The PDK used here is IHP SG13G2 with a modified .lib file: the timing, capacitance and power values were changed, while the .lef, .gds and wire RC files are unchanged. All results below are for the modified .lib, and differ from what the original PDK gives.

==> src/rtl/generador_sensores.sv <==
// Parking-lot barrier stimulus generator: walks the active-low a/b lines
// through entry/exit patterns and keeps a saturating reference car count.
module generador_sensores #(
  parameter int HOLD_CYCLES = 4,
  parameter int GAP_CYCLES  = 2
) (
  input  logic       clk,
  input  logic       reset,
  input  logic       req_entrada,
  input  logic       req_salida,
  input  logic       abortar,
  output logic       a,
  output logic       b,
  output logic       ocupado,
  output logic       fin,
  output logic       abortado,
  output logic [2:0] autos
);

  typedef enum logic [2:0] {
    REPOSO,
    FASE1,
    FASE2,
    FASE3,
    RETRO,
    PAUSA
  } estado_t;

  localparam logic [7:0] HOLD_LAST = 8'(HOLD_CYCLES - 1);
  localparam logic [7:0] GAP_LAST  = 8'(GAP_CYCLES - 1);

  estado_t    estado;
  logic       dir;
  logic [1:0] fase_ret;
  logic [7:0] cnt;
  logic [1:0] fase_act;
  logic       hold_fin;
  logic       gap_fin;

  // Line pattern {a,b} for phase k of a direction; k=0 is beam clear.
  function automatic logic [1:0] patron(
    input logic       d,
    input logic [1:0] k
  );
    logic [1:0] ab;
    ab = 2'b11;
    case (k)
      2'd1:    ab = d ? 2'b10 : 2'b01;
      2'd2:    ab = 2'b00;
      2'd3:    ab = d ? 2'b01 : 2'b10;
      default: ab = 2'b11;
    endcase
    return ab;
  endfunction

  always_comb begin
    fase_act = 2'd1;
    case (estado)
      FASE2:   fase_act = 2'd2;
      FASE3:   fase_act = 2'd3;
      default: fase_act = 2'd1;
    endcase
  end

  assign hold_fin = (cnt == HOLD_LAST);
  assign gap_fin  = (cnt == GAP_LAST);

  always_ff @(posedge clk) begin
    if (reset) begin
      estado   <= REPOSO;
      dir      <= 1'b0;
      fase_ret <= 2'd0;
      cnt      <= 8'd0;
      a        <= 1'b1;
      b        <= 1'b1;
      ocupado  <= 1'b0;
      fin      <= 1'b0;
      abortado <= 1'b0;
      autos    <= 3'd0;
    end else begin
      fin      <= 1'b0;
      abortado <= 1'b0;
      unique case (estado)
        REPOSO: begin
          cnt <= 8'd0;
          if (req_entrada || req_salida) begin
            // entry wins when both are requested
            dir     <= ~req_entrada;
            estado  <= FASE1;
            ocupado <= 1'b1;
            {a, b}  <= patron(~req_entrada, 2'd1);
          end
        end
        FASE1, FASE2, FASE3: begin
          if (abortar) begin
            cnt <= 8'd0;
            if (fase_act == 2'd1) begin
              estado   <= PAUSA;
              fase_ret <= 2'd0;
              {a, b}   <= 2'b11;
              abortado <= 1'b1;
            end else begin
              estado   <= RETRO;
              fase_ret <= fase_act - 2'd1;
              {a, b}   <= patron(dir, fase_act - 2'd1);
            end
          end else if (hold_fin) begin
            cnt <= 8'd0;
            if (fase_act == 2'd3) begin
              estado <= PAUSA;
              {a, b} <= 2'b11;
              fin    <= 1'b1;
              if (!dir && autos != 3'd7)
                autos <= autos + 3'd1;
              else if (dir && autos != 3'd0)
                autos <= autos - 3'd1;
            end else begin
              estado <= (fase_act == 2'd1) ? FASE2 : FASE3;
              {a, b} <= patron(dir, fase_act + 2'd1);
            end
          end else begin
            cnt <= cnt + 8'd1;
          end
        end
        RETRO: begin
          if (hold_fin) begin
            cnt <= 8'd0;
            if (fase_ret == 2'd1) begin
              estado   <= PAUSA;
              fase_ret <= 2'd0;
              {a, b}   <= 2'b11;
              abortado <= 1'b1;
            end else begin
              fase_ret <= fase_ret - 2'd1;
              {a, b}   <= patron(dir, fase_ret - 2'd1);
            end
          end else begin
            cnt <= cnt + 8'd1;
          end
        end
        PAUSA: begin
          if (gap_fin) begin
            cnt     <= 8'd0;
            estado  <= REPOSO;
            ocupado <= 1'b0;
          end else begin
            cnt <= cnt + 8'd1;
          end
        end
        default: begin
          estado  <= REPOSO;
          cnt     <= 8'd0;
          {a, b}  <= 2'b11;
          ocupado <= 1'b0;
        end
      endcase
    end
  end

endmodule

==> config.mk <==
export PLATFORM = ihp-sg13g2
export DESIGN_NAME = generador_sensores
export DESIGN_NICKNAME = d
export VERILOG_FILES = /design/src/rtl/generador_sensores.sv
export SDC_FILE = /design/constraint.sdc
export NUM_CORES = 1
export LEC_CHECK = 0
export BUFFER_PORTS_ARGS = -buffer_cell sg13g2_buf_2
export CAP_MARGIN = 20
export CORE_MARGIN = 25
export CORE_UTILIZATION = 45
export DETAILED_ROUTE_END_ITERATION = 8
export LIB_FILES = /design/modified/sg13g2_stdcell_typ_1p20V_25C.lib
export PLACE_DENSITY_LB_ADDON = 0.12
export SLEW_MARGIN = 20
export SYNTH_ARGS = -nofsm -noshare
export SYNTH_HDL_FRONTEND = slang
export SYNTH_SLANG_ARGS = --single-unit
==> constraint.sdc <==
create_clock -name clk -period 1.1 [get_ports clk]
set_input_delay 0.275 -clock clk [delete_from_list [all_inputs] [get_ports clk]]
set_output_delay 0.275 -clock clk [all_outputs]
set_load 0.005 [all_outputs]
==> ihp-sg13g2_excerpts/config.mk <==
# Excerpt of ihp-sg13g2/config.mk
# The design's config.mk overrides what is set with ?=.
export DONT_USE_CELLS += \
sg13g2_lgcp_1 \
sg13g2_sighold \
sg13g2_slgcp_1 \
sg13g2_dfrbp_2
export CORE_MARGIN ?= 17.5
export PLACE_DENSITY ?= 0.65
export MIN_ROUTING_LAYER    ?= Metal2
export MAX_ROUTING_LAYER    ?= Metal5
==> ihp-sg13g2_excerpts/tech.lef <==
# Excerpt of ihp-sg13g2/lef/sg13g2_tech.lef
LAYER Metal1
  TYPE ROUTING ;
  DIRECTION HORIZONTAL ;
  PITCH 0.42 ;
  WIDTH 0.16 ;
END Metal1
LAYER Metal2
  TYPE ROUTING ;
  DIRECTION VERTICAL ;
  PITCH 0.48 ;
  WIDTH 0.20 ;
END Metal2
LAYER Metal3
  TYPE ROUTING ;
  DIRECTION HORIZONTAL ;
  PITCH 0.42 ;
  WIDTH 0.20 ;
END Metal3
LAYER Metal4
  TYPE ROUTING ;
  DIRECTION VERTICAL ;
  PITCH 0.48 ;
  WIDTH 0.20 ;
END Metal4
LAYER Metal5
  TYPE ROUTING ;
  DIRECTION HORIZONTAL ;
  PITCH 0.42 ;
  WIDTH 0.20 ;
END Metal5
# Excerpt of ihp-sg13g2/lef/sg13g2_stdcell.lef
SITE CoreSite
  CLASS CORE ;
  SIZE 0.48 BY 3.78 ;
END CoreSite
==> ihp-sg13g2_excerpts/setRC.tcl <==
# Excerpt of ihp-sg13g2/setRC.tcl
# kohm/um and pF/um, for estimates until the routed wires are extracted.
set_layer_rc -layer Metal2 -resistance 2.53519E-03 -capacitance 1.69121E-04
set_layer_rc -layer Metal3 -resistance 1.54329E-03 -capacitance 1.82832E-04
set_layer_rc -layer Metal4 -resistance 6.31424E-04 -capacitance 1.66454E-04
set_layer_rc -layer Metal5 -resistance 6.84051E-04 -capacitance 8.57431E-05
set_wire_rc -signal -resistance 2.07259E-03 -capacitance 1.73072E-04
set_wire_rc -clock -resistance 2.48603E-03 -capacitance 1.44812E-04
==> ihp-sg13g2_excerpts/modified/cells.lib <==
/* modified .lib: these are not the original PDK's values */
/* Excerpt of the modified library that the flow read. Cells: for some kinds of gate, the type with
   the most total area after synthesis (run 1). Some cells of the worst setup path after layout (run
   1) are included. Some of that path's arcs have their delay table, with only the index points near
   the path's slews and loads. Where several tables fit an arc's edges, the slowest sets its delay;
   tables that set no delay on this path are left out. The other tables are samples, cut to their
   first index points. Other cells, attributes and tables are omitted. */
/* /design/modified/sg13g2_stdcell_typ_1p20V_25C.lib (modified) */
library (sg13g2_stdcell_typ_1p20V_25C) {
  delay_model : table_lookup;
  capacitive_load_unit (1,pf);
  leakage_power_unit : "1pW";
  time_unit : "1ns";
  voltage_unit : "1V";
  nom_voltage : 1.2;
  power_lut_template (POWER_7x7ds1) {
    variable_1 : input_transition_time;
    variable_2 : total_output_net_capacitance;
  }
  lu_table_template (TIMING_DELAY_7x7ds1) {
    variable_1 : input_net_transition;
    variable_2 : total_output_net_capacitance;
  }
  power_lut_template (passive_POWER_7x1ds1) {
    variable_1 : input_transition_time;
  }
  cell (sg13g2_a21oi_1) {
    area : 9.072;
    cell_leakage_power : 274.745;
    pin (Y) {
      direction : "output";
      function : "!((A1*A2)+B1)";
      max_capacitance : 0.3;
    }
    pin (A1) {
      direction : "input";
      capacitance : 0.00331531;
    }
    pin (A2) {
      direction : "input";
      capacitance : 0.00335444;
    }
    pin (B1) {
      direction : "input";
      capacitance : 0.00316612;
    }
  }
  cell (sg13g2_a221oi_1) {
    area : 14.5152;
    pin (Y) {
      direction : "output";
      function : "!((A1*A2)+(B1*B2)+C1)";
      max_capacitance : 0.3;
      timing () {
        related_pin : "A2";
        timing_sense : negative_unate;
        timing_type : combinational;
        when : "(A1 * B1 * !B2 * !C1)";
        cell_rise (TIMING_DELAY_7x7ds1) {
          index_1 ("0.0186, 0.0966");
          index_2 ("0.001, 0.0234, 0.039");
          values ( \
            "0.118621, 0.318279, 0.455509", \
            "0.148888, 0.349803, 0.48724" \
          );
        }
      }
      timing () {
        related_pin : "B1";
        timing_sense : negative_unate;
        timing_type : combinational;
        when : "(A1 * !A2 * B2 * !C1)";
        cell_rise (TIMING_DELAY_7x7ds1) {
          index_1 ("0.0186, 0.0966, 0.174");
          index_2 ("0.001, 0.0234");
          values ( \
            "0.0954356, 0.296232", \
            "0.122105, 0.32595", \
            "0.141586, 0.351917" \
          );
        }
      }
    }
    pin (A1) {
      direction : "input";
      capacitance : 0.00326321;
    }
    pin (A2) {
      direction : "input";
      capacitance : 0.00330272;
    }
    pin (B1) {
      direction : "input";
      capacitance : 0.00321698;
    }
    pin (B2) {
      direction : "input";
      capacitance : 0.00332265;
    }
    pin (C1) {
      direction : "input";
      capacitance : 0.00314149;
    }
  }
  cell (sg13g2_and3_1) {
    area : 12.7008;
    cell_leakage_power : 209.727;
    pin (X) {
      direction : "output";
      function : "(A*B*C)";
      max_capacitance : 0.3;
      timing () {
        related_pin : "A";
        timing_sense : positive_unate;
        timing_type : combinational;
        cell_rise (TIMING_DELAY_7x7ds1) {
          index_1 ("0.0186, 0.0966");
          index_2 ("0.001, 0.0234");
          values ( \
            "0.0854054, 0.157233", \
            "0.115615, 0.187927" \
          );
        }
      }
    }
    pin (A) {
      direction : "input";
      capacitance : 0.00238358;
    }
    pin (B) {
      direction : "input";
      capacitance : 0.00236355;
    }
    pin (C) {
      direction : "input";
      capacitance : 0.00237113;
    }
  }
  cell (sg13g2_buf_1) {
    area : 7.2576;
    cell_leakage_power : 141.206;
    pin (X) {
      direction : "output";
      function : "A";
      max_capacitance : 0.3;
    }
    pin (A) {
      direction : "input";
      capacitance : 0.00226339;
    }
  }
  cell (sg13g2_buf_2) {
    area : 9.072;
    pin (X) {
      direction : "output";
      function : "A";
      max_capacitance : 0.6;
      timing () {
        related_pin : "A";
        timing_sense : positive_unate;
        timing_type : combinational;
        cell_rise (TIMING_DELAY_7x7ds1) {
          index_1 ("0.0966, 0.174");
          index_2 ("0.001, 0.0468");
          values ( \
            "0.0729366, 0.128484", \
            "0.0918317, 0.148535" \
          );
        }
      }
    }
    pin (A) {
      direction : "input";
      capacitance : 0.00261926;
    }
  }
  cell (sg13g2_dfrbpq_1) {
    area : 48.9888;
    cell_leakage_power : 709.617;
    pin (Q) {
      direction : "output";
      function : "IQ";
      max_capacitance : 0.3;
    }
    pin (CLK) {
      direction : "input";
      capacitance : 0.00351749;
      internal_power () {
        rise_power (passive_POWER_7x1ds1) {
          index_1 ("0.0186, 0.0966");
          values ( \
            "0.0176749, 0.0170568" \
          );
        }
      }
    }
    pin (D) {
      direction : "input";
      capacitance : 0.00180292;
    }
    pin (RESET_B) {
      direction : "input";
      capacitance : 0.00646006;
    }
    ff (IQ,IQN) {
      clear : "RESET_B'";
      clocked_on : "CLK";
      next_state : "D";
    }
  }
  cell (sg13g2_dfrbpq_2) {
    area : 50.8032;
    pin (Q) {
      direction : "output";
      function : "IQ";
      max_capacitance : 0.6;
      timing () {
        related_pin : "CLK";
        timing_sense : non_unate;
        timing_type : rising_edge;
        cell_fall (TIMING_DELAY_7x7ds1) {
          index_1 ("0.0186, 0.0966");
          index_2 ("0.001, 0.0468, 0.078");
          values ( \
            "0.168464, 0.231461, 0.26687", \
            "0.206417, 0.269341, 0.304789" \
          );
        }
      }
    }
    pin (CLK) {
      direction : "input";
      capacitance : 0.00352941;
    }
    pin (D) {
      direction : "input";
      capacitance : 0.00180757;
    }
    pin (RESET_B) {
      direction : "input";
      capacitance : 0.00651601;
    }
    ff (IQ,IQN) {
      clear : "RESET_B'";
      clocked_on : "CLK";
      next_state : "D";
    }
  }
  cell (sg13g2_inv_1) {
    area : 5.4432;
    cell_leakage_power : 104.585;
    pin (Y) {
      direction : "output";
      function : "!(A)";
      max_capacitance : 0.3;
      timing () {
        related_pin : "A";
        timing_sense : negative_unate;
        timing_type : combinational;
        cell_rise (TIMING_DELAY_7x7ds1) {
          index_1 ("0.0186, 0.0966");
          index_2 ("0.001, 0.0234, 0.039");
          values ( \
            "0.0141896, 0.0585789, 0.0884145", \
            "0.027485, 0.0878915, 0.118916" \
          );
        }
      }
    }
    pin (A) {
      direction : "input";
      capacitance : 0.00401443;
    }
  }
  cell (sg13g2_mux2_1) {
    area : 18.144;
    cell_leakage_power : 364.582;
    pin (X) {
      direction : "output";
      function : "(!S*A0)+(S*A1)";
      max_capacitance : 0.3;
      timing () {
        related_pin : "A0";
        timing_sense : positive_unate;
        timing_type : combinational;
        cell_rise (TIMING_DELAY_7x7ds1) {
          index_1 ("0.0186, 0.0966");
          index_2 ("0.001, 0.0234, 0.039");
          values ( \
            "0.0917597, 0.173782, 0.225339", \
            "0.133007, 0.215416, 0.267085" \
          );
        }
      }
    }
    pin (A0) {
      direction : "input";
      capacitance : 0.00328105;
    }
    pin (A1) {
      direction : "input";
      capacitance : 0.00340384;
    }
    pin (S) {
      direction : "input";
      capacitance : 0.00595937;
    }
  }
  cell (sg13g2_nand2_2) {
    area : 10.8864;
    pin (Y) {
      direction : "output";
      function : "!(A*B)";
      max_capacitance : 0.6;
      timing () {
        related_pin : "A";
        timing_sense : negative_unate;
        timing_type : combinational;
        cell_fall (TIMING_DELAY_7x7ds1) {
          index_1 ("0.0186, 0.0966, 0.174");
          index_2 ("0.001, 0.0468");
          values ( \
            "0.0288694, 0.133626", \
            "0.0506108, 0.17668", \
            "0.0628778, 0.214077" \
          );
        }
      }
    }
    pin (A) {
      direction : "input";
      capacitance : 0.00698952;
    }
    pin (B) {
      direction : "input";
      capacitance : 0.00714141;
    }
  }
  cell (sg13g2_nand2b_1) {
    area : 9.072;
    cell_leakage_power : 277.815;
    pin (Y) {
      direction : "output";
      function : "!(!A_N*B)";
      max_capacitance : 0.3;
    }
    pin (A_N) {
      direction : "input";
      capacitance : 0.00280272;
    }
    pin (B) {
      direction : "input";
      capacitance : 0.00378171;
    }
  }
  cell (sg13g2_nand3_1) {
    area : 9.072;
    pin (Y) {
      direction : "output";
      function : "!(A*B*C)";
      max_capacitance : 0.3;
      timing () {
        related_pin : "A";
        timing_sense : negative_unate;
        timing_type : combinational;
        cell_fall (TIMING_DELAY_7x7ds1) {
          index_1 ("0.174, 0.3294, 0.6408");
          index_2 ("0.001, 0.0234");
          values ( \
            "0.0890585, 0.262422", \
            "0.112472, 0.323655", \
            "0.146482, 0.417757" \
          );
        }
      }
    }
    pin (A) {
      direction : "input";
      capacitance : 0.00359971;
    }
    pin (B) {
      direction : "input";
      capacitance : 0.00376186;
    }
    pin (C) {
      direction : "input";
      capacitance : 0.00372396;
    }
  }
  cell (sg13g2_nor2_1) {
    area : 7.2576;
    cell_leakage_power : 118.581;
    pin (Y) {
      direction : "output";
      function : "!(A+B)";
      max_capacitance : 0.3;
      internal_power () {
        related_pin : "B";
        rise_power (POWER_7x7ds1) {
          index_1 ("0.0186, 0.0966, 0.174");
          index_2 ("0.001, 0.0234, 0.039");
          values ( \
            "0.00227585, 0.00270153, 0.00270408", \
            "0.00219086, 0.00244346, 0.00247965", \
            "0.00234786, 0.00242092, 0.00244032" \
          );
        }
      }
    }
    pin (A) {
      direction : "input";
      capacitance : 0.00343597;
    }
    pin (B) {
      direction : "input";
      capacitance : 0.00329854;
    }
  }
  cell (sg13g2_nor4_2) {
    area : 21.7728;
    pin (Y) {
      direction : "output";
      function : "!(A+B+C+D)";
      max_capacitance : 0.6;
      timing () {
        related_pin : "A";
        timing_sense : negative_unate;
        timing_type : combinational;
        cell_rise (TIMING_DELAY_7x7ds1) {
          index_1 ("0.0186, 0.0966, 0.174");
          index_2 ("0.001, 0.0468, 0.078");
          values ( \
            "0.123436, 0.428587, 0.633248", \
            "0.151693, 0.457453, 0.66285", \
            "0.170179, 0.479136, 0.684766" \
          );
        }
      }
    }
    pin (A) {
      direction : "input";
      capacitance : 0.00650753;
    }
    pin (B) {
      direction : "input";
      capacitance : 0.00646039;
    }
    pin (C) {
      direction : "input";
      capacitance : 0.00640943;
    }
    pin (D) {
      direction : "input";
      capacitance : 0.00625339;
    }
  }
  cell (sg13g2_o21ai_1) {
    area : 9.072;
    cell_leakage_power : 154.501;
    pin (Y) {
      direction : "output";
      function : "!((A1+A2)*B1)";
      max_capacitance : 0.3;
      timing () {
        related_pin : "A1";
        timing_sense : negative_unate;
        timing_type : combinational;
        cell_rise (TIMING_DELAY_7x7ds1) {
          index_1 ("0.0186, 0.0966, 0.174");
          index_2 ("0.001, 0.0234, 0.039");
          values ( \
            "0.0601573, 0.201264, 0.297886", \
            "0.0858135, 0.230429, 0.327305", \
            "0.102496, 0.255389, 0.352619" \
          );
        }
      }
      internal_power () {
        related_pin : "B1";
        rise_power (POWER_7x7ds1) {
          index_1 ("0.0186, 0.0966");
          index_2 ("0.001, 0.0234");
          values ( \
            "0.0025029, 0.00326191", \
            "0.00227624, 0.00291308" \
          );
        }
      }
    }
    pin (A1) {
      direction : "input";
      capacitance : 0.00313554;
    }
    pin (A2) {
      direction : "input";
      capacitance : 0.00310676;
    }
    pin (B1) {
      direction : "input";
      capacitance : 0.00298496;
    }
  }
  cell (sg13g2_or2_1) {
    area : 9.072;
    cell_leakage_power : 284.94;
    pin (X) {
      direction : "output";
      function : "(A+B)";
      max_capacitance : 0.3;
      timing () {
        related_pin : "A";
        timing_sense : positive_unate;
        timing_type : combinational;
        cell_rise (TIMING_DELAY_7x7ds1) {
          index_1 ("0.0186, 0.0966, 0.174");
          index_2 ("0.001, 0.0234");
          values ( \
            "0.0603124, 0.130905", \
            "0.100078, 0.17123", \
            "0.125722, 0.197804" \
          );
        }
      }
    }
    pin (A) {
      direction : "input";
      capacitance : 0.00261688;
    }
    pin (B) {
      direction : "input";
      capacitance : 0.00243495;
    }
  }
  cell (sg13g2_tiehi) {
    area : 7.2576;
    cell_leakage_power : 137.036;
    pin (L_HI) {
      direction : "output";
      function : "1";
    }
  }
  cell (sg13g2_xnor2_1) {
    area : 14.5152;
    cell_leakage_power : 461.598;
    pin (Y) {
      direction : "output";
      function : "!(A^B)";
      max_capacitance : 0.3;
      timing () {
        related_pin : "A";
        timing_sense : non_unate;
        timing_type : combinational;
        cell_rise (TIMING_DELAY_7x7ds1) {
          index_1 ("0.0186, 0.0966, 0.174");
          index_2 ("0.001, 0.0234");
          values ( \
            "0.0598357, 0.205057", \
            "0.0901316, 0.240441", \
            "0.108952, 0.271004" \
          );
        }
      }
    }
    pin (A) {
      direction : "input";
      capacitance : 0.0053407;
    }
    pin (B) {
      direction : "input";
      capacitance : 0.00483389;
    }
  }
}
Results with the modified .lib:
## Word level (Yosys, flattened, before mapping)

Index checks and enable logic that the tools add are counted.

- Logic and storage cells: 118
- Flip-flop bits (word level): 22
- Output and inout bits: 8
- Input port bits: 5

- $add $sub $neg: 6
- Muxes and demuxes: 53
- Equality and inequality tests: 26
- Bitwise logic cells: 6
- Reductions and logical operators: 17

Operator list:

| operator | number |
|---|---|
| 2-to-1 mux 3 bit | 9 |
| 2-to-1 mux 8 bit | 3 |
| one-hot mux 8 bit (3 select lines) | 1 |
| 2-to-1 mux 1 bit | 23 |
| one-hot mux 2 bit (3 select lines) | 3 |
| equality test 2 bit (second input constant) | 7 |
| 2-to-1 mux 2 bit | 7 |
| one-hot mux 3 bit (4 select lines) | 1 |
| equality test 2 x 1 -> 1 bit (second input constant) | 5 |
| != test 2 bit (second input constant) | 5 |
| AND reduction 5 bit | 2 |
| adder 8 x 1 -> 8 bit (second input constant) | 1 |
| equality test 8 x 1 -> 1 bit (second input constant) | 1 |
| equality test 8 x 2 -> 1 bit (second input constant) | 1 |
| one-hot mux 1 bit (4 select lines) | 2 |
| one-hot mux 2 bit (2 select lines) | 2 |
| OR reduction 4 bit | 2 |
| equality test 3 x 2 -> 1 bit (second input constant) | 2 |
| equality test 3 bit (second input constant) | 2 |
| != test 3 bit (second input constant) | 2 |
| NOT 1 bit | 6 |
| AND reduction 3 bit | 2 |
| AND reduction 4 bit | 1 |
| nonzero test 2 bit | 2 |
| other kinds (14) | 16 |

## Depth between registers and ports, before layout

Gate-level depths: netlist (run 1).

- Depth in word-level cells: 9
- Gate-level depth with buffers: 7
- Gate-level depth less buffers: 5

## Worst setup path after synthesis (run 1)

No wires, ideal clock.

- Path kind: input -> register
- From: input port abortar
- To: register autos[1]
- Stages on the path: 6
- Data arrival time: 1034 ps
- Data required time: 972 ps
- Buffers on the path: 1
- Setup time: 128 ps
- Setup slack: -62 ps
- Cells stage by stage: buf_2 nor2b_1 nand2_1 or4_1 and3_1 a21oi_1

- Longest elaborated chain between the ends: 2

RTL lines:

| what | RTL line | source |
|---|---|---|
| from (decl) | 11 | `input logic abortar,` |
| NOT 1 bit (no source line) | - |  |
| AND reduction 5 bit (no source line) | - |  |
| to (signal assigned) | 114 | `autos <= autos + 3'd1;` |
| to (signal assigned) | 116 | `autos <= autos - 3'd1;` |
| to (decl) | 17 | `output logic [2:0] autos` |

Every way passes these cells.
A chain may end at the register's enable or synchronous reset.

## Final worst setup path (run 1)

- From: register cnt[7]
- To: register estado[0]

- Longest elaborated chain between the ends: 3
- Elaborated cells between the ends (all ways): 6
- Classes of those cells: eq/ne: 5; reduce/logical: 1

RTL lines:

| what | RTL line | source |
|---|---|---|
| from (decl) | 35 | `logic [7:0] cnt;` |
| from (signal assigned) | 122 | `cnt <= cnt + 8'd1;` |
| from (signal assigned) | 138 | `cnt <= cnt + 8'd1;` |
| from (signal assigned) | 147 | `cnt <= cnt + 8'd1;` |
| equality test 8 x 2 -> 1 bit or equality test 8 x 1 -> 1 bit (tied branches) | 65, 66 |  |
| != test 3 bit (no source line) or != test 2 bit (tied branches) | - |  |
| AND reduction 5 bit (no source line) (*) | - |  |
| to (signal assigned) | 118 | `estado <= (fase_act == 2'd1) ? FASE2 : FASE3;` |
| to (decl) | 32 | `estado_t estado;` |

Mark *: on every way between the ends. The rest lies on a longest branch, timed or not.

## Use of the excerpt's cells after synthesis (run 1)

Instances and area:

| cell type | number | total area (µm²) |
|---|---|---|
| dfrbpq_1 | 22 | 1077.8 |
| nor2_1 | 28 | 203.2 |
| o21ai_1 | 13 | 117.9 |
| a21oi_1 | 12 | 108.9 |
| nand2b_1 | 11 | 99.8 |
| a221oi_1 | 6 | 87.1 |
| xnor2_1 | 4 | 58.1 |
| and3_1 | 4 | 50.8 |
| buf_1 | 5 | 36.3 |
| mux2_1 | 2 | 36.3 |
| nand3_1 | 4 | 36.3 |
| or2_1 | 4 | 36.3 |
| inv_1 | 6 | 32.7 |
| buf_2 | 3 | 27.2 |
| nor4_2 | 1 | 21.8 |
| nand2_2 | 1 | 10.9 |
| tiehi | 1 | 7.3 |
| other types (16) | 52 | 546.0 |
| all cells | 179 | 2594.4 |

## Worst setup path after layout (run 1), arc by arc

Loads are pin plus wire capacitance. Wire resistance can move a delay away from a plain table lookup.

- Path kind: register -> register
- Launch clock arrival: 0.1492 ns

Arcs:

| cell type | arc | edges | wire delay to the input (ns) | input transition (ns) | fanout | output load (pF) | arc delay (ns) |
|---|---|---|---|---|---|---|---|
| dfrbpq_2 | CLK -> Q | rise -> fall | 0.0000 | 0.0381 | 2 | 0.0131 | 0.1946 |
| nor4_2 | A -> Y | fall -> rise | 0.0000 | 0.0336 | 1 | 0.0037 | 0.1467 |
| buf_2 | A -> X | rise -> rise | 0.0000 | 0.1060 | 3 | 0.0150 | 0.0922 |
| nand2_2 | A -> Y | rise -> fall | 0.0001 | 0.0340 | 2 | 0.0088 | 0.0517 |
| a221oi_1 | A2 -> Y | fall -> rise | 0.0001 | 0.0413 | 3 | 0.0116 | 0.2226 |
| nand3_1 | A -> Y | rise -> fall | 0.0000 | 0.2147 | 1 | 0.0042 | 0.1216 |
| a221oi_1 | B1 -> Y | fall -> rise | 0.0000 | 0.0930 | 1 | 0.0065 | 0.1710 |

- Data arrival time: 1.1501 ns
- Data required time: 1.0965 ns
- Setup slack: -0.0536 ns

Results with the modified .lib:
==> impl_results.md, run 1 <==
* Result of the run: complete, but fails checks
* Violations in the final reports: negative setup slack
* Area enclosed by the die boundary at approximately 16000 sq um
* Synthesized instance count at about 180
* Final critical-path setup slack at -0.05361 ns
* Max frequency at between 800 and 900 MHz
* Number of max-fanout violations in the final report at 0
* Max Cap Violations at 0
* Number of CTS-inserted buffers at 5
* Required time of the worst setup path at approximately 1.1 ns
* Count of final hold-check violations at 0
* Kind of end point of the critical path: register
* IR Drop Worst-Case VDD at roughly 9400 uV
* Min cycle time layout at approximately 1.2 ns
* Number of detailed-routing iterations run before antenna repair at 4
* Post-placement cell count at approximately 240
* Final wirelength at slightly above 5 mm
* Max Root-Sink Buffers at 2
* Leading cell type in the layout, fill and taps excluded: sg13g2_buf_1
* Instance area after placement at 3050 sq um
* Diode insertion count for antenna repair at 0
* Initial Utilization at 0.4794
* All-Layer GR Usage at 0.04483
* Number of storage elements in the synthesis netlist at 22
* Total power consumption of the routed design at 3.437 mW
* Final HPWL DP at a little under 4 mm
* Synth-to-Final Area Change at 30.35%
* Count of antenna-violating nets left after detailed routing at 0
* Avg WL per Cell at ~20 um
* First-pass GRT wire length at just over 8 mm
* Most used cells in the layout excluding fill and tap cells: 32 x sg13g2_buf_1, 26 x sg13g2_nor2_1, 22 x sg13g2_tiehi, 21 x sg13g2_buf_2, 18 x sg13g2_dfrbpq_1
* Combined area of all synthesized cells at 2595 sq um
* Setup total negative slack at -0.09852 ns
* Top cell family by delay on the critical path: compound AO/OA/AOI/OAI gates
* # hold bufs at CTS at 0
* Mean instance size in the synthesized netlist at between 10 and 15 sq um
* Commonest register cell after synthesis: sg13g2_dfrbpq_1
* Reg-to-reg setup timing slack at -0.05 ns
* Number of buffer and inverter instances along the worst setup path at 1
* Via count of the first global-routing pass at 1419
* Series of cell instances along the critical path: nor4_2 -> buf_2 -> nand2_2 -> a221oi_1 -> nand3_1 -> a221oi_1
* Cell chosen for the clock root: sg13g2_buf_4
* Path class of the lowest-slack min-delay path: input port to register
* Worst hold slack across all endpoints at 0.2586 ns
* Critical Path Start Type: register
* Global-route congestion overflow total at 0
* Max FO, Critical Path at 3
* Fraction of final layout cells sized beyond drive strength 1 at 0.2314
* Pin count of the biggest net entering global routing at 9
* Final cell count without fillers at about 260
* Cell row count at 19
* Die X at around 130 um
* Insertion delay of the later-clocked pin in the worst-skew pair at 0.15 ns
* Power density cells at about 1000 nW/um^2
* Setup repair after global routing missed its margin: true
* H-tree lvl count at 2
* Number of clock sinks seen by CTS at 22
* Number of slew-limit violations in the final report at 0
* Filler instances at approximately 270
* Initial antenna violation count at 0
* Reported leakage power at 308.8 nW
* Tap cells at 0
* Placer Congestion at between 0.4 and 0.5
* Multi-input combinational cell area at about 1500 sq um
* Number of DRC markers after the initial detailed-route iteration at 147
* Via density per instance at ~5.7
* Final design area excluding fillers at between 3000 and 4000 sq um
* Least-Margin Pin Slew at 0.2208 ns
* YS warnings at 1
* Remaining max-slew budget at the tightest pin at 0.9119
* Category of the most critical setup path: register to register
* CTS tree: done
* Placeable core region at ~5400 sq um
* Top-level I/O count at 13
* Worst Path Arrival at about 1.2 ns
* Count of cell types in the netlist at 33
* DR DRC count at 0
* Post-Route Skew at roughly 0.004 ns
* Die Y at around 130 um
* Seq/Total Area, Yosys at 0.4154
* Register area at 1085 sq um
* Critical Path Most Common Cell: sg13g2_a221oi_1
* Layout net count at 260
* Tcrit/Tclk final at 1.049
* Worst path max stage delay at roughly 0.22 ns
* Vias post-DR at between 1000 and 1500
* Clock Pin Slew Worst Setup and Hold Paths at ~0.04 ns
* Count of final setup violators at 4
* CP max-delay cell: sg13g2_a221oi_1
* Port buffer count at 12
## state kept, by name (all words and copies together), names as in the netlist, 2 cells and up
register	count
fase_ret	2
autos	3
cnt	8
estado	3
## through the flow
stage	utilization	setup WS, ns
6_report	0.6249	-0.05361
3_5_place_dp	0.5635	-0.05347
5_1_grt	0.6249	-0.1356
2_1_floorplan	-	0.002425
3_3_place_gp	0.5635	-0.03891
4_1_cts	0.5927	-0.03553
## layout make-up
type	instances	share of cell area
tie	22	0.04721
clock buffer	7	0.03004
sequential	22	0.3208
timing repair buffer	57	0.1475
inverter	6	0.009657
multi-input combinational	141	0.4447
## what timing repair did
item,in CTS,in global routing
setup endpoints to repair,3,13
setup buffers,4,7
gates cloned,0,0
pin swaps,7,12
resized for setup,4,21
## routing by layer
layer	wire length, um	GRT usage	vias up
Metal3	2178	0.06853	44
Metal4	173	0	0
Metal2	2753	0.1163	649
Metal5	0	0	-
Metal1	-	-	768
## synthesized netlist by cell type (all sizes together) (2+ instances only)
cell type | number | area share
nor2 | 30 | 0.087
a221oi | 6 | 0.034
dfrbpq | 22 | 0.42
a22oi | 4 | 0.017
xnor2 | 4 | 0.022
inv | 6 | 0.013
nor3 | 4 | 0.017
nand4 | 2 | 0.0084
nor4 | 8 | 0.038
nand2 | 10 | 0.029
nand2b | 11 | 0.038
mux2 | 2 | 0.014
a21oi | 12 | 0.042
and3 | 4 | 0.020
or2 | 4 | 0.014
nand3b | 2 | 0.0098
o21ai | 13 | 0.045
nor2b | 9 | 0.031
nand3 | 4 | 0.014
xor2 | 4 | 0.022
buf | 9 | 0.030
and2 | 4 | 0.014
and4 | 2 | 0.012
## power by group
| part | switching [mW] | internal, mW |
|---|---|---|
| registers | 0.0630 | 1.98 |
| clock network | 0.209 | 0.252 |
| logic | 0.487 | 0.449 |
| total | 0.758 | 2.68 |
## cell families (layout without fill, tap and decap cells)
family / count (synthesis) / count (layout) / share of synthesized area
AOI/OAI and AO/OA: 36 / 36 / 0.1426
buffers and inverters: 15 / 70 / 0.04266
muxes: 2 / 2 / 0.01399
DFF: 22 / 22 / 0.4154
xor gates and xnor gates: 8 / 8 / 0.04476
other: 1 / 22 / 0.002797
and+or+nand+nor: 95 / 95 / 0.3378
## path summary, 6_finish.rpt
kind | startpoint | to | depth (start not counted)
setup / recovery | cnt[7] | estado[0] | 6
setup reg to reg | cnt[7] | estado[0] | 6
hold / removal | reset | fase_ret[0] | 2
hold reg to reg | cnt[0] | cnt[0] | 2
## worst register-to-register path, stage delays in order, from the launching register on
cell and delay [ns]:
sg13g2_dfrbpq_2 0.19, sg13g2_nor4_2 0.15, sg13g2_buf_2 0.09, sg13g2_nand2_2 0.05, sg13g2_a221oi_1 0.22, sg13g2_nand3_1 0.12
sg13g2_a221oi_1 0.17
(Power assumes the default switching activity.)
==> run 2, diff against run 1 <==
--- a/config.mk
+++ b/config.mk
@@ -8,10 +8,11 @@
 export BUFFER_PORTS_ARGS = -buffer_cell sg13g2_buf_2
 export CAP_MARGIN = 20
 export CORE_MARGIN = 25
-export CORE_UTILIZATION = 45
+export CORE_UTILIZATION = 40
 export DETAILED_ROUTE_END_ITERATION = 8
 export LIB_FILES = /design/modified/sg13g2_stdcell_typ_1p20V_25C.lib
 export PLACE_DENSITY_LB_ADDON = 0.12
+export SKIP_CTS_REPAIR_TIMING = 1
 export SLEW_MARGIN = 20
 export SYNTH_ARGS = -nofsm -noshare
 export SYNTH_HDL_FRONTEND = slang
Results with the modified .lib:
==> impl_results.md, run 2 (synthesized netlist as in run 1, its figures left out) <==
* Top cell family by delay on the critical path: simple AND/OR/NAND/NOR gates
* Setup repair after global routing missed its margin: true
* Max Root-Sink Buffers at 2
* Result of the run: complete, but fails checks
* Max FO, Critical Path at 3
* Power density cells at 1022 nW/um^2
* Final design area excluding fillers at around 3400 sq um
* DR DRC count at 0
* Pin count of the biggest net entering global routing at 9
* Max frequency at approximately 860 MHz
* Via count of the first global-routing pass at between 1000 and 1500
* Number of clock sinks seen by CTS at 22
* Final critical-path setup slack at -0.06691 ns
* Count of antenna-violating nets left after detailed routing at 0
* Final cell count without fillers at approximately 260
* Reg2Reg Launch Point: cnt[3]
* Flip-flop count of the largest register after layout at 8
* H-tree lvl count at 2
* Max Cap Violations at 0
* Cell chosen for the clock root: sg13g2_buf_4
* Worst R2R End: fase_ret[0]
* Top reg by flops: cnt
* Die X at about 130 um
* Area enclosed by the die boundary at ~17000 sq um
* Least-Margin Pin Slew at slightly below 0.2 ns
* Cell row count at 20
* Number of DRC markers after the initial detailed-route iteration at 41
* Synth-to-Final Area Change at 31.75%
* Placer Congestion at 0.4616
* Min-delay src: reset
* Leading cell type in the layout, fill and taps excluded: sg13g2_buf_1
* Number of CTS-inserted buffers at 5
* Total power consumption of the routed design at 3.493 mW
* Number of max-fanout violations in the final report at 0
* Most used cells in the layout excluding fill and tap cells: 39 x sg13g2_buf_1, 26 x sg13g2_nor2_1, 24 x sg13g2_buf_2, 22 x sg13g2_tiehi, 20 x sg13g2_dfrbpq_1
* Number of detailed-routing iterations run before antenna repair at 4
* Required time of the worst setup path at around 1.1 ns
* Die Y at roughly 130 um
* Worst hold slack across all endpoints at between 0.3 and 0.4 ns
* CP max-delay cell: sg13g2_dfrbpq_2
* CTS tree: done
* Via density per instance at 5.428
* Vias post-DR at approximately 1400
* Number of buffer and inverter instances along the worst setup path at 2
* Critical Path Start Type: register
* Min cycle time layout at 1.167 ns
* WL Metal4 at 54 um
* Final wirelength at 5.024 mm
* Initial antenna violation count at 0
* Worst path max stage delay at 0.19 ns
* All-Layer GR Usage at 0.03970
* Diode insertion count for antenna repair at 0
* Reg-to-reg setup timing slack at -0.07 ns
* Category of the most critical setup path: register to register
* Kind of end point of the critical path: register
* Clock Pin Slew Worst Setup and Hold Paths at ~0.04 ns
* Instance area after placement at ~3100 sq um
* Remaining max-slew budget at the tightest pin at 0.9214
* Filler instances at roughly 370
* Sum of Metal3 wire segment lengths after detailed routing at around 2.3 mm
* Worst Path Arrival at 1.19 ns
* Largest registers ranked by flip-flop count: cnt (8), autos (3), estado (3)
* Post-Route Skew at ~0.003 ns
* Count of final setup violators at 7
* Placeable core region at between 6000 and 7000 sq um
* Final HPWL DP at between 3 and 4 mm
* Core Util, Final at 0.5675
* Tap cells at 0
* Initial Utilization at 0.4307
* Layout net count at 268
* Violations in the final reports: negative setup slack
* Hold Path Sink: estado[0]
* Top-level I/O count at 13
* Count of final hold-check violations at 0
* Global-route congestion overflow total at 0
* Cell count of the worst reg-to-reg path at 7
* Tcrit/Tclk final at 1.061
* Series of cell instances along the critical path: nor4_2 -> buf_2 -> buf_1 -> and3_1 -> a22oi_1 -> mux2_1 -> nor2b_1
* Post-placement cell count at 246
* Reported leakage power at roughly 370 nW
* Path class of the lowest-slack min-delay path: input port to register
* Fraction of final layout cells sized beyond drive strength 1 at 0.2121
* Avg WL per Cell at between 15 and 20 um
* Number of slew-limit violations in the final report at 0
* Hold Path Stages at 2
* Length of routed wiring on Metal2 at approximately 2.6 mm
* First-pass GRT wire length at 8.035 mm
* IR Drop Worst-Case VDD at a little under 10000 uV
* Port buffer count at 12
* Insertion delay of the later-clocked pin in the worst-skew pair at 0.15 ns
==> run 2: report_power, final <==
part | internal (mW) | total [mW] | switching [mW]
clock | 0.264 | 0.480 | 0.216
combinational | 0.485 | 0.983 | 0.498
sequential | 1.97 | 2.03 | 0.0583
total | 2.72 | 3.49 | 0.773
==> run 2: through the flow <==
stage          setup TNS (ns)  setup WS, ns
2_1_floorplan               0      0.002425
3_3_place_gp        -0.006050     -0.005631
3_5_place_dp         -0.06230      -0.02512
4_1_cts               -0.1643      -0.04704
5_1_grt               -0.8098       -0.1522
6_report              -0.1631      -0.06691
==> run 2: worst max-delay path by stage <==
stage	from	to	slack (ns)	depth (start not counted)
CTS	cnt[7]	fase_ret[0]	-0.05	6
global route	cnt[3]	estado[0]	-0.15	6
global placement	cnt[7]	estado[0]	-0.006	6
finish	cnt[3]	fase_ret[0]	-0.07	7
detailed placement	cnt[7]	fase_ret[0]	-0.03	6
floorplan	estado[1]	estado[0]	0.002	6
==> run 2: metal layers <==
metal   share of wire  up-vias  track usage
Metal2           0.52      630      0.09376
Metal1              -      791            -
Metal3           0.47       12      0.06774
Metal5              0        -            0
Metal4          0.011        0            0
==> run 2: final cells by class <==
| cell class | instances | area, sq um | area share |
|---|---|---|---|
| Clock buffer | 8 | 108.9 | 0.03185 |
| Multi-Input combinational cell | 141 | 1490 | 0.4358 |
| Tie cell | 22 | 159.7 | 0.04671 |
| Timing Repair Buffer | 65 | 546.1 | 0.1598 |
| Inverter | 6 | 32.66 | 0.009554 |
| Sequential cell | 22 | 1081 | 0.3163 |
==> run 3, diff against run 2 <==
==> constraint.sdc (replaced) <==
create_clock -name clk -period 1.4 [get_ports clk]
set_input_delay 0.35 -clock clk [delete_from_list [all_inputs] [get_ports clk]]
set_output_delay 0.35 -clock clk [all_outputs]
set_load 0.005 [all_outputs]
Results with the modified .lib:
==> impl_results.md, run 3 (synthesized netlist as in run 1, its figures left out) <==
* Result of the run: finished clean
* Pin count of the biggest net entering global routing at 9
* Multi-input combinational cell area at approximately 1400 sq um
* Initial Utilization at 0.4307
* Final HPWL DP at 3.958 mm
* Remaining max-slew budget at the tightest pin at 0.9105
* Worst Path Arrival at between 1 and 1.5 ns
* Number of CTS-inserted buffers at 5
* Clock Pin Slew Worst Setup and Hold Paths at approximately 0.04 ns
* First-pass GRT wire length at 8.136 mm
* Layout net count at approximately 240
* Port buffer count at 12
* Max Cap Violations at 0
* Path class of the lowest-slack min-delay path: register to register
* Setup total negative slack at 0 ns
* Number of buffer and inverter instances along the worst setup path at 0
* Leading cell type in the layout, fill and taps excluded: sg13g2_nor2_1
* Min cycle time layout at approximately 1.3 ns
* Reported leakage power at 430.3 nW
* Reg-to-reg setup timing slack at 0.13 ns
* Synth-to-Final Area Change at 17.20%
* All-Layer GR Usage at 0.04108
* Fraction of final layout cells sized beyond drive strength 1 at 0.1217
* Setup repair after global routing missed its margin: false
* Combinational cell fraction of total power at 0.240
* Sw Ratio at 0.2186
* Hold Path Stages at 1
* Via density per instance at roughly 6
* Die X at ~130 um
* Number of logic stages on the critical path including buffering at 5
* Die Y at around 130 um
* Number of DRC markers after the initial detailed-route iteration at 68
* Area enclosed by the die boundary at 17040 sq um
* Tcrit/Tclk final at 0.9082
* Filler instances at 369
* Most used cells in the layout excluding fill and tap cells: 28 x sg13g2_nor2_1, 22 x sg13g2_dfrbpq_1, 22 x sg13g2_tiehi, 19 x sg13g2_buf_1
* Flip-flop count of the largest register after layout at 8
* Max FO, Critical Path at 8
* Cell chosen for the clock root: sg13g2_buf_4
* Max Root-Sink Buffers at 2
* Top reg by flops: cnt
* Diode insertion count for antenna repair at 0
* Post-Route Skew at roughly 0.0014 ns
* Final wirelength at 5.050 mm
* Number of detailed-routing iterations run before antenna repair at 4
* Placeable core region at 6024 sq um
* Cell row count at 20
* Kind of end point of the critical path: register
* Flop pwr share at 0.621
* Top-level I/O count at 13
* H-tree lvl count at 2
* Length of routed wiring on Metal2 at between 2 and 3 mm
* Internal power at 2.035 mW
* Critical Path Start Type: register
* CTS tree: done
* Avg WL per Cell at approximately 22 um
* Via count of the first global-routing pass at 1327
* Cell count of the worst reg-to-reg path at 5
* Switch Pwr at about 570 uW
* Worst hold slack across all endpoints at ~0.32 ns
* Total power consumption of the routed design at between 2 and 3 mW
* Number of clock sinks seen by CTS at 22
* Series of cell instances along the critical path: nor2b_1 -> nand2_2 -> nor3_2 -> nor2_1 -> nor4_1
* Top cell family by delay on the critical path: simple AND/OR/NAND/NOR gates
* Least-Margin Pin Slew at 0.2244 ns
* Global-route congestion overflow total at 0
* Sum of Metal3 wire segment lengths after detailed routing at between 2 and 2.5 mm
* Power density cells at 856.4 nW/um^2
* Share of power burned in the clock network at 0.139
* WL Metal4 at 97 um
* IR Drop Worst-Case VDD at about 4700 uV
* Tap cells at 0
* Count of antenna-violating nets left after detailed routing at 0
* Initial antenna violation count at 0
* DR DRC count at 0
* CP max-delay cell: sg13g2_dfrbpq_1
* Required time of the worst setup path at ~1.4 ns
* Count of final setup violators at 0
* Max frequency at roughly 790 MHz
* Insertion delay of the later-clocked pin in the worst-skew pair at approximately 0.15 ns
* Largest registers ranked by flip-flop count: cnt (8), autos (3), estado (3)
* Min-delay src: cnt[0]
* Reg2Reg Launch Point: estado[0]
* Hold Path Sink: cnt[0]
* Vias post-DR at between 1000 and 1500
* Worst R2R End: autos[2]
* Placer Congestion at between 0.4 and 0.5
* Number of slew-limit violations in the final report at 0
* Number of max-fanout violations in the final report at 0
* Worst path max stage delay at about 0.28 ns
* Count of final hold-check violations at 0
* Category of the most critical setup path: register to register
* Register area at roughly 1100 sq um
==> run 3: area by class of cell <==
class                   count  area share
multi-input cells         141      0.4648
flip-flops and latches     22      0.3544
repair buffers             32     0.08413
inverters                   6     0.01074
tie cells                  22     0.05251
clock buffers               7     0.03341
==> run 3: worst max-delay path by stage <==
stage,to,start,slack (ns)
after floorplan,autos[1],abortar,0.16
after global placement,autos[2],estado[0],0.14
after detailed placement,estado[1],cnt[2],0.09
after CTS,estado[1],cnt[2],0.08
after global routing,autos[2],estado[0],0.02
final,autos[2],estado[0],0.13
==> run 3: worst register-to-register path: stages, from the launching register on <==
cell and delay, ns:
sg13g2_dfrbpq_1 0.28, sg13g2_nor2b_1 0.27, sg13g2_nand2_2 0.18, sg13g2_nor3_2 0.13, sg13g2_nor2_1 0.06, sg13g2_nor4_1 0.19
==> run 3: power groups by stage <==
stage | Sequential (mW) | Clock (mW) | Combinational [mW]
3_5_place_dp | 1.63 | 0 | 0.598
6_report | 1.62 | 0.361 | 0.625
5_1_grt | 1.63 | 0.401 | 0.691
3_3_place_gp | 1.63 | 0 | 0.591
2_1_floorplan | 1.60 | 0 | 0.475
4_1_cts | 1.62 | 0.375 | 0.601
==> run 3: routing by layer <==
metal,GRT usage,share of wire,up-vias
Metal1,-,-,725
Metal2,0.1075,0.56,637
Metal3,0.06203,0.42,23
Metal4,0,0.019,0
Metal5,0,0,-
==> run 3: through the flow <==
| step | utilization | worst slack, ns | cells | cell area (sq um) |
|---|---|---|---|---|
| finish | 0.5048 | 0.1285 | 230 | 3041 |
| global route | 0.5048 | 0.02411 | 230 | 3041 |
| CTS | 0.4961 | 0.08015 | 225 | 2988 |
| detailed placement | 0.4792 | 0.09430 | 218 | 2887 |
| global placement | 0.4792 | 0.1374 | 218 | 2887 |
| floorplan | - | 0.1631 | 200 | 2747 |
